$ cat src/rtl/datapath_pkg.sv
// Shared op codes, FSM state encoding and default sizing for datapath_pipe.
package datapath_pkg;

  localparam int DW_DEF   = 16;
  localparam int NREG_DEF = 8;
  localparam int AW_DEF   = 8;
  localparam int PCW_DEF  = 16;

  typedef enum logic [2:0] {
    OP_ADDSUB = 3'd0,
    OP_LHI    = 3'd1,
    OP_LLI    = 3'd2,
    OP_LD     = 3'd3,
    OP_ST     = 3'd4,
    OP_JMP    = 3'd5,
    OP_BZ     = 3'd6,
    OP_OUT    = 3'd7
  } op_t;

  typedef logic [1:0] state_t;
  localparam state_t ST_IDLE = 2'd0;
  localparam state_t ST_EXEC = 2'd1;
  localparam state_t ST_MEM  = 2'd2;
  localparam state_t ST_WB   = 2'd3;

endpackage

$ cat src/rtl/dp_regfile.sv
// NREG x DW register file: two asynchronous read ports, one synchronous write port.
module dp_regfile
  import datapath_pkg::*;
#(
  parameter int DW   = DW_DEF,
  parameter int NREG = NREG_DEF,
  localparam int RW  = $clog2(NREG)
) (
  input  logic          clk,
  input  logic          rst_n,
  input  logic [RW-1:0] ra_addr,
  input  logic [RW-1:0] rb_addr,
  output logic [DW-1:0] ra_data,
  output logic [DW-1:0] rb_data,
  input  logic          we,
  input  logic [RW-1:0] wa,
  input  logic [DW-1:0] wd
);

  logic [DW-1:0] regs [NREG];

  assign ra_data = regs[ra_addr];
  assign rb_data = regs[rb_addr];

  // register array with async clear and single write port
  always_ff @(posedge clk or negedge rst_n) begin
    if (!rst_n) begin
      for (int i = 0; i < NREG; i++) begin
        regs[i] <= {DW{1'b0}};
      end
    end else if (we) begin
      regs[wa] <= wd;
    end
  end

endmodule

$ cat src/rtl/datapath_pipe.sv
// Multi-cycle micro-op datapath: one op in flight, IDLE/EXEC/MEM/WB sequencing.
// Optional macro DATAPATH_SAT_EN makes ADDSUB saturate on signed overflow.
module datapath_pipe
  import datapath_pkg::*;
#(
  parameter int DW   = DW_DEF,
  parameter int NREG = NREG_DEF,
  parameter int AW   = AW_DEF,
  parameter int PCW  = PCW_DEF,
  localparam int RW  = $clog2(NREG)
) (
  input  logic           clk,
  input  logic           rst_n,
  input  logic           op_valid,
  output logic           op_ready,
  input  logic [2:0]     op_code,
  input  logic [RW-1:0]  op_rd,
  input  logic [RW-1:0]  op_ra,
  input  logic [RW-1:0]  op_rb,
  input  logic [DW-1:0]  op_imm,
  input  logic           op_use_imm,
  input  logic           op_sub,
  output logic [PCW-1:0] pc,
  output logic           n,
  output logic           z,
  output logic           v,
  output logic           c,
  output logic [DW-1:0]  out_r,
  output logic           busy
);

  state_t        state, state_nx;
  op_t           op_q;
  logic [RW-1:0] rd_q, ra_q, rb_q;
  logic [DW-1:0] imm_q;
  logic          use_imm_q, sub_q;
  logic [AW-1:0] addr_q;
  logic [DW-1:0] mem_q;
  logic [DW-1:0] mem [2**AW];

  logic [RW-1:0] rf_ra_addr;
  logic [DW-1:0] rf_ra_data, rf_rb_data;
  logic          rf_we;
  logic [DW-1:0] rf_wd;

  logic [DW-1:0]  b_val, b_op, alu_res;
  logic [DW:0]    sum_ext;
  logic           alu_ovf;
  logic [AW-1:0]  eff_addr;
  logic [PCW-1:0] pc_inc;

  dp_regfile #(.DW(DW), .NREG(NREG)) u_regfile (
    .clk     (clk),
    .rst_n   (rst_n),
    .ra_addr (rf_ra_addr),
    .rb_addr (rb_q),
    .ra_data (rf_ra_data),
    .rb_data (rf_rb_data),
    .we      (rf_we),
    .wa      (rd_q),
    .wd      (rf_wd)
  );

  // ALU, address generation and next-state decode
  always_comb begin
    b_val   = use_imm_q ? imm_q : rf_rb_data;
    b_op    = sub_q ? ~b_val : b_val;
    // subtract as a + ~b + 1 so the carry out is directly NOT borrow
    sum_ext = {1'b0, rf_ra_data} + {1'b0, b_op} + {{DW{1'b0}}, sub_q};
    alu_ovf = (rf_ra_data[DW-1] == b_op[DW-1]) && (sum_ext[DW-1] != rf_ra_data[DW-1]);
`ifdef DATAPATH_SAT_EN
    if (alu_ovf) begin
      alu_res = rf_ra_data[DW-1] ? {1'b1, {(DW-1){1'b0}}} : {1'b0, {(DW-1){1'b1}}};
    end else begin
      alu_res = sum_ext[DW-1:0];
    end
`else
    alu_res = sum_ext[DW-1:0];
`endif
    eff_addr   = rf_ra_data[AW-1:0] + imm_q[AW-1:0];
    pc_inc     = pc + {{(PCW-1){1'b0}}, 1'b1};
    // LHI needs the old destination value to keep its low half
    rf_ra_addr = (op_q == OP_LHI) ? rd_q : ra_q;

    case (state)
      ST_IDLE: state_nx = op_valid ? ST_EXEC : ST_IDLE;
      ST_EXEC: state_nx = (op_q == OP_LD) ? ST_MEM : ST_IDLE;
      ST_MEM:  state_nx = ST_WB;
      ST_WB:   state_nx = ST_IDLE;
      default: state_nx = ST_IDLE;
    endcase
  end

  // register-file write selection
  always_comb begin
    rf_we = 1'b0;
    rf_wd = {DW{1'b0}};
    case (state)
      ST_EXEC: begin
        case (op_q)
          OP_ADDSUB: begin rf_we = 1'b1; rf_wd = alu_res; end
          OP_LHI:    begin rf_we = 1'b1; rf_wd = {imm_q[DW/2-1:0], rf_ra_data[DW/2-1:0]}; end
          OP_LLI:    begin rf_we = 1'b1; rf_wd = {{(DW/2){imm_q[DW/2-1]}}, imm_q[DW/2-1:0]}; end
          OP_JMP:    begin rf_we = 1'b1; rf_wd = DW'(pc_inc); end
          default:   begin rf_we = 1'b0; rf_wd = {DW{1'b0}}; end
        endcase
      end
      ST_WB:   begin rf_we = 1'b1; rf_wd = mem_q; end
      default: begin rf_we = 1'b0; rf_wd = {DW{1'b0}}; end
    endcase
  end

  // FSM, captured op fields, pc, flags and output register
  always_ff @(posedge clk or negedge rst_n) begin
    if (!rst_n) begin
      state     <= ST_IDLE;
      op_ready  <= 1'b1;
      busy      <= 1'b0;
      op_q      <= OP_ADDSUB;
      rd_q      <= {RW{1'b0}};
      ra_q      <= {RW{1'b0}};
      rb_q      <= {RW{1'b0}};
      imm_q     <= {DW{1'b0}};
      use_imm_q <= 1'b0;
      sub_q     <= 1'b0;
      addr_q    <= {AW{1'b0}};
      mem_q     <= {DW{1'b0}};
      pc        <= {PCW{1'b0}};
      {n, z, v, c} <= 4'b0000;
      out_r     <= {DW{1'b0}};
    end else begin
      state    <= state_nx;
      op_ready <= (state_nx == ST_IDLE);
      busy     <= (state_nx != ST_IDLE);
      if (state == ST_IDLE && op_valid) begin
        op_q      <= op_t'(op_code);
        rd_q      <= op_rd;
        ra_q      <= op_ra;
        rb_q      <= op_rb;
        imm_q     <= op_imm;
        use_imm_q <= op_use_imm;
        sub_q     <= op_sub;
      end
      case (state)
        ST_EXEC: begin
          addr_q <= eff_addr;
          case (op_q)
            OP_ADDSUB: begin
              n  <= alu_res[DW-1];
              z  <= (alu_res == {DW{1'b0}});
              v  <= alu_ovf;
              c  <= sum_ext[DW];
              pc <= pc_inc;
            end
            OP_JMP:  pc <= imm_q[PCW-1:0];
            OP_BZ:   pc <= z ? (pc + imm_q[PCW-1:0]) : pc_inc;
            OP_OUT:  begin out_r <= rf_ra_data; pc <= pc_inc; end
            OP_LD:   pc <= pc;
            default: pc <= pc_inc;
          endcase
        end
        ST_MEM:  mem_q <= mem[addr_q];
        ST_WB:   pc <= pc_inc;
        default: pc <= pc;
      endcase
    end
  end

  // data memory write port; contents deliberately survive reset
  always_ff @(posedge clk) begin
    if (state == ST_EXEC && op_q == OP_ST) begin
      mem[eff_addr] <= rf_rb_data;
    end
  end

endmodule
$ cat config.mk
export PLATFORM = ihp-sg13g2
export DESIGN_NAME = datapath_pipe
export DESIGN_NICKNAME = d
export VERILOG_FILES = /design/src/rtl/datapath_pkg.sv /design/src/rtl/dp_regfile.sv /design/src/rtl/datapath_pipe.sv
export SDC_FILE = /design/constraint.sdc
export NUM_CORES = 2
export LEC_CHECK = 0
export BUFFER_PORTS_ARGS = -buffer_cell sg13g2_buf_2
export CAP_MARGIN = 20
export CORE_MARGIN = 20
export CORE_UTILIZATION = 54
export CTS_CLUSTER_DIAMETER = 40
export DETAILED_ROUTE_END_ITERATION = 12
export PLACE_DENSITY = 0.73
export SYNTH_ARGS = -nofsm -noshare
export SYNTH_HDL_FRONTEND = slang
export SYNTH_SLANG_ARGS = --single-unit
$ cat constraint.sdc
create_clock -name clk -period 4.95 [get_ports clk]
set_input_delay 0.99 -clock clk [delete_from_list [all_inputs] [get_ports clk]]
set_output_delay 0.99 -clock clk [all_outputs]
set_load 0.02 [all_outputs]
Word-level counts from Yosys, hierarchy flattened --
Memories as Yosys holds them, arrays and structs flattened. A register that Yosys moved wholly into a read port is not among the register bits. Cells that the tools add are included.
Word-level totals: bits in registers 206, RAM bits 4096, input port bits 33, output and inout port bits 38, logic and storage cells 91, memories 1
Memory list:
- mem | depth 256, bits a word 16, read ports 1, clocked after Yosys merged registers in 1, write ports 1, RTL line datapath_pipe.sv:39 | logic [DW-1:0] mem [2**AW];
Operators by class: add/sub/neg operators 5, $lt $le $gt $ge 4, equality and inequality tests 13, multiplexer cells 24, bitwise logic cells 4, reductions and logical operators 15
Operators with widths (count):
- $bwmux W128 | 1
- $mux W16 | 8
- $bmux W16 S3 | 2
- $pmux W16 S2 | 2
- $pmux W16 S4 | 1
- $demux W16 S3 | 1
- $pmux W16 S3 | 1
- $add A16 B16 Y17 | 1
- $add A17 B1 Y17 | 1
- $add A16 B1 Y16 const B | 1
- $add A16 B16 Y16 | 1
- $logic_not A16 Y1 | 1
- $not A16 Y16 | 1
- $eq A3 B3 Y1 const B | 4
- $ge A4 B4 Y1 const B | 3
- $not A3 Y4 | 3
- $add A8 B8 Y8 | 1
- $pmux W2 S4 | 1
- $eq A3 B2 Y1 const B | 2
- $reduce_and A2 Y1 | 3
- $eq A2 B2 Y1 const B | 2
- $logic_and A1 B1 Y1 | 4
- $logic_not A2 Y1 | 2
- $lt A4 B1 Y1 const B | 1
- other kinds (13) | 17

Logic depth before layout (Yosys ltp) --
depth after elaboration 12, mapped depth 28, depth with buffers taken out 15

Cells and area by module --
From an unflattened synthesis, not the netlist that was laid out.
Unflattened totals: cell total of the unflattened synthesis 13026, area, all modules 381363.9 sq um
By module, submodules not included:
- datapath_pipe | instances 1, cells an instance 12608, area each 368822.7 sq um, sequential area each 205263.1 sq um
- dp_regfile | instances 1, cells an instance 418, area each 12541.1 sq um, sequential area each 6270.6 sq um

Least setup slack after synthesis --
Ideal clock, no wire load.
path type register to register, start register op_q[0], end memory mem[96][10] (netlist name), library setup time 122 ps, arrival 2897 ps, data required time 4828 ps, slack 1931 ps, stages on the path, launching flop included 29, buffers on the path 13, clock period less this slack 3019 ps, cells stage by stage dfrbpq_1 buf_16 nor2b_2 buf_8 nand2_2 buf_4 mux2_1 buf_8 mux4_1 mux2_1 buf_8 or2_1 buf_4 a221oi_1 or3_1 buf_8 and2_2 buf_8 nor2_2 o21ai_1 nand2_2 buf_8 mux2_1 buf_8 buf_16 nor2_2 buf_8 buf_16 mux2_1
Between the ends: longest elaborated chain between the ends 7, elaborated cells between the ends (all ways) 11, those cells by class add/sub (1); eq/ne (2); mux (6); bitwise (1); reduce/logical (1)
Ends and longest elaborated chain:
- start, declared | RTL line datapath_pipe.sv:33 | op_t op_q;
- start signal, assigned | RTL line datapath_pipe.sv:136 | op_q <= op_t'(op_code);
- $eq A3 B1 Y1 | RTL line datapath_pipe.sv:83 | rf_ra_addr = (op_q == OP_LHI) ? rd_q : ra_q;
- $mux W3 | RTL line datapath_pipe.sv:83
- $not A3 Y4 (implied by the code) | RTL line dp_regfile.sv:22 | assign ra_data = regs[ra_addr];
- $bmux W16 S3 | RTL line dp_regfile.sv:22
- $mux W16 (implied by the code) (2 in a row) | RTL line dp_regfile.sv:22
- $add A8 B8 Y8 | RTL line datapath_pipe.sv:80 | eff_addr = rf_ra_data[AW-1:0] + imm_q[AW-1:0];
- end, declared | RTL line datapath_pipe.sv:39
Parallel ways exist; a longest one is shown, timed or not. The select of a mux whose other input is x is not followed.

Final worst setup path --
start register op_q[0], end memory mem[71][6] (netlist name)
Same word-level chain as after synthesis.

==> metrics.md <==
| Metric | Value |
|---|---|
| Synth unique cells | `42` |
| H-tree depth | `7` |
| RSZ-0062 raised after global routing | `false` |
| Global route overflow | `0` |
| Slew HR | `0.7331` |
| Layout net count | `18.90k` |
| Slew @ Worst Pin | `669.3 ps` |
| Largest net degree at the start of global routing | `17` |
| Core Region | `706500 um^2` |
| Vias in the first global route | `131.0k` |
| Failing checks | `max-fanout violations` |
| Yosys warns | `1` |
| Comb pwr share | `0.232` |
| Max Slew Vio Count | `0` |
| Slowest CP cell | `nor2_2` |
| Number of port buffers | `70` |
| Sequential share of the synthesized area | `0.5522` |
| Crit-path most repeated cell | `buf_1` |
| Status | `complete, but fails checks` |
| Die Y | `882.3 um` |
| Post-layout min period | `4709 ps` |
| Iter 0 DRT Violations | `6635` |
| Top-area cell type share of the netlist area | `0.5522` |
| Fillcell total | `29.78k` |
| Cell family with most CP delay | `buffers and inverters` |
| Total CTS buffers | `996` |
| Setup ws final | `241.2 ps` |
| N_taps | `0` |
| Seq cells post-synth | `4318` |
| Final Hold Viols | `0` |
| Final hold slack | `280.1 ps` |
| Crit path max fanout | `8` |
| Critical path startpoint category | `register` |
| CTS tree | `built` |
| Area growth syn-to-layout | `19.79%` |
| Reg clk slew, reported paths | `20 ps` |
| Initial antenna violation count | `16` |
| Die area | `778400 um^2` |
| Antenna Nets Post-Route | `0` |
| DRT Pass-1 Iters | `6` |
| Seq pwr share | `0.390` |
| Cell row count | `222` |
| Clk pwr share | `0.378` |
| Crit path cell chain | `buf_1 > nor2b_2 > buf_1 > buf_1 > nand4_1 > a221oi_1 > a22oi_1 > a21o_1 > a21o_1 > a221oi_1 > buf_2 > or3_1 > nand2_2 > a21oi_2 > mux2_1 > buf_1 > buf_1 > nand2_2 > nor2_2 > buf_1 > mux2_1` |
| CTS Buffer Depth | `5` |
| WL Metal3 | `365700 um` |
| Synth area leaders | `dfrbpq_1 55%, mux2_1 20%, mux4_1 14%` |
| Worst vdd ir | `14420 uV` |
| Power Dens Cells | `276.9 nW/um^2` |
| Ports | `71` |
| Gpl congestion | `0.5124` |
| Max Fclk | `212.4 MHz` |
| Setup CP Type | `reg -> reg` |
| GRT Util Overall | `0.1275` |
| Die width | `882.3 um` |
| Mapped cell area | `383100 um^2` |
| Setup TNS | `0 ps` |
| Clk_skew | `24.63 ps` |
| Pint | `97.61 mW` |
| Routed wl Metal4 | `27270 um` |
| Worst endpoint required time | `5390 ps` |
| DR vias | `122.3k` |
| DR WL/cell | `40.66 um` |
| Hpwl dp | `598100 um` |
| Worst path max stage delay | `360 ps` |
| Period utilization | `0.9513` |
| Arrival time worst endpoint | `5150 ps` |
| Global-route wire length before repair | `1131000 um` |
| P_sw | `29.42 mW` |
| Max-fanout violation count | `5` |
| Register area | `211500 um^2` |
| Clock latency on the worst-skew pair | `570 ps` |
| Metal2 WL | `396500 um` |
| Sw Share | `0.2316` |
| Residual DRC | `0` |
| Max-cap violation count | `0` |
| Hold WC Path Type | `reg -> reg` |
| Multi-input gate area | `146000 um^2` |
| DP Worst Slack | `165.5 ps` |
| Crit end category | `register` |
| Initial Util | `0.5422` |
| Leading area contributor after synthesis | `dfrbpq_1` |
| Share of cells above drive strength 1 | `0.1037` |
| Vias per cell | `6.271` |
| Syn_area_per_cell | `28.64 um^2` |
| Critical path buffers and inverters | `7` |
| CTS sink cnt | `4318` |
| Total Power | `127.0 mW` |
| Routed wire length | `793200 um` |
| Gate Count Post-Synth | `13.37k` |
| CTS Root Cell | `buf_16` |
| Final-report setup violation count | `0` |
| Post-synth top flop | `dfrbpq_1` |
| P_leak | `19250 nW` |
-- flip-flops by register name, indices dropped and copies added (netlist names), 2 cells and up --
signal,flops
addr_q,8
imm_q,16
mem,4096
mem_q,16
op_q,3
out_r,16
pc,16
ra_q,3
rb_q,3
rd_q,3
state,2
u_regfile.regs,128
-- routing by layer --
layer	vias to the layer above	part of all wire	track usage
Metal3	2477	0.46	0.2159
Metal5	-	0.0047	0.001832
Metal4	115	0.034	0.006511
Metal2	58170	0.50	0.2924
Metal1	61580	-	-
-- worst reg2reg max path: cells and delay by family, from the launching register on --
family | cells | stage delay (ps)
multiplexers | 2 | 510
flip-flops | 1 | 190
AND/OR/NAND/NOR | 6 | 1340
buffers and inverters | 7 | 1460
AO/OA/AOI/OAI | 6 | 1080
-- final timing paths --
path | slack, ps | startpoint | depth (start not counted) | end
worst min-delay path | 280 | out_r[0]$_DFFE_PN0P_ | 2 | out_r[0]$_DFFE_PN0P_
min in group asynchronous | 660 | rst_n | 1 | imm_q[5]$_DFFE_PN0P_
worst min register to register | 280 | out_r[0]$_DFFE_PN0P_ | 2 | out_r[0]$_DFFE_PN0P_
worst max-delay path | 240 | op_q[0]$_DFFE_PN0P_ | 21 | mem[71][6]$_DFFE_PP_
max in group asynchronous | 2980 | rst_n | 5 | addr_q[2]$_DFFE_PN0P_
worst max register to register | 240 | op_q[0]$_DFFE_PN0P_ | 21 | mem[71][6]$_DFFE_PP_
-- Yosys cell counts (all sizes together), types with 3 or more instances --
cell type and n:
a21o 17, nor2 300, inv 48, dfrbpq 4318, o21ai 269, a221oi 41
nand3b 3, a21oi 146, and3 13, nor2b 88, mux2 4292, nor4 9
a22oi 37, or3 11, xnor2 75, mux4 1362, buf 1685, or4 5
and2 27, xor2 20, nor3 49, or2 27, nand4 13, nand3 36
nand2 371, nand2b 88, and4 23
-- cells by family (layout without fill, tap and decap cells) --
group,count (synthesis),after routing,share of synthesized area
other cells,1,4103,0.00001895
compound gates,510,510,0.01306
flops,4318,4318,0.5522
buf+inv,1733,3767,0.06681
mux,5654,5654,0.3387
xor+xnor,95,95,0.003600
simple gates,1063,1063,0.02558
-- cells in the final DEF, fill, tap and decap left out, types with 99 or more instances in the layout --
cell / n
nand2_1: 265
dfrbpq_1: 4318
tiehi: 4096
inv_4: 99
buf_1: 1845
buf_16: 1087
o21ai_1: 269
inv_1: 202
nor2_1: 128
inv_2: 166
buf_2: 201
nor2_2: 172
mux2_1: 4291
mux4_1: 1362
nand2_2: 106
a21oi_1: 141
buf_8: 143
-- power groups by stage --
stage	sequential (mW)	clock, mW	combinational (mW)
5_1_grt	49.6	49.5	31.0
2_1_floorplan	49.4	0	23.2
4_1_cts	49.5	48.0	29.2
6_report	49.5	48.1	29.5
3_3_place_gp	49.8	0	29.0
3_5_place_dp	49.8	0	29.1
-- cell type report --
cell class / instances / share of cell area
Antenna cell: 7 / 0.00008303
Clock buffer: 1215 / 0.1140
Clock inverter: 419 / 0.006789
Inverter: 48 / 0.0005812
Multi-Input combinational cell: 7322 / 0.3181
Sequential cell: 4318 / 0.4610
Tie cell: 4096 / 0.06478
Timing Repair Buffer: 2085 / 0.03473
-- stage by stage --
step,instance area (um^2),util,instances
after floorplan,412800,-,17470
after global placement,403200,0.5707,17850
after detailed placement,403200,0.5707,17850
after CTS,458600,0.6491,19490
after global routing,458900,0.6495,19510
final,458900,0.6495,19510
-- repair_timing --
action                                  CTS  global route
hold buffers                              0             0
setup buffers                             0            17
gates resized for setup                   0             6
endpoints found under the setup margin    0          1035
No activity file was read; power rests on OpenSTA's default activity.
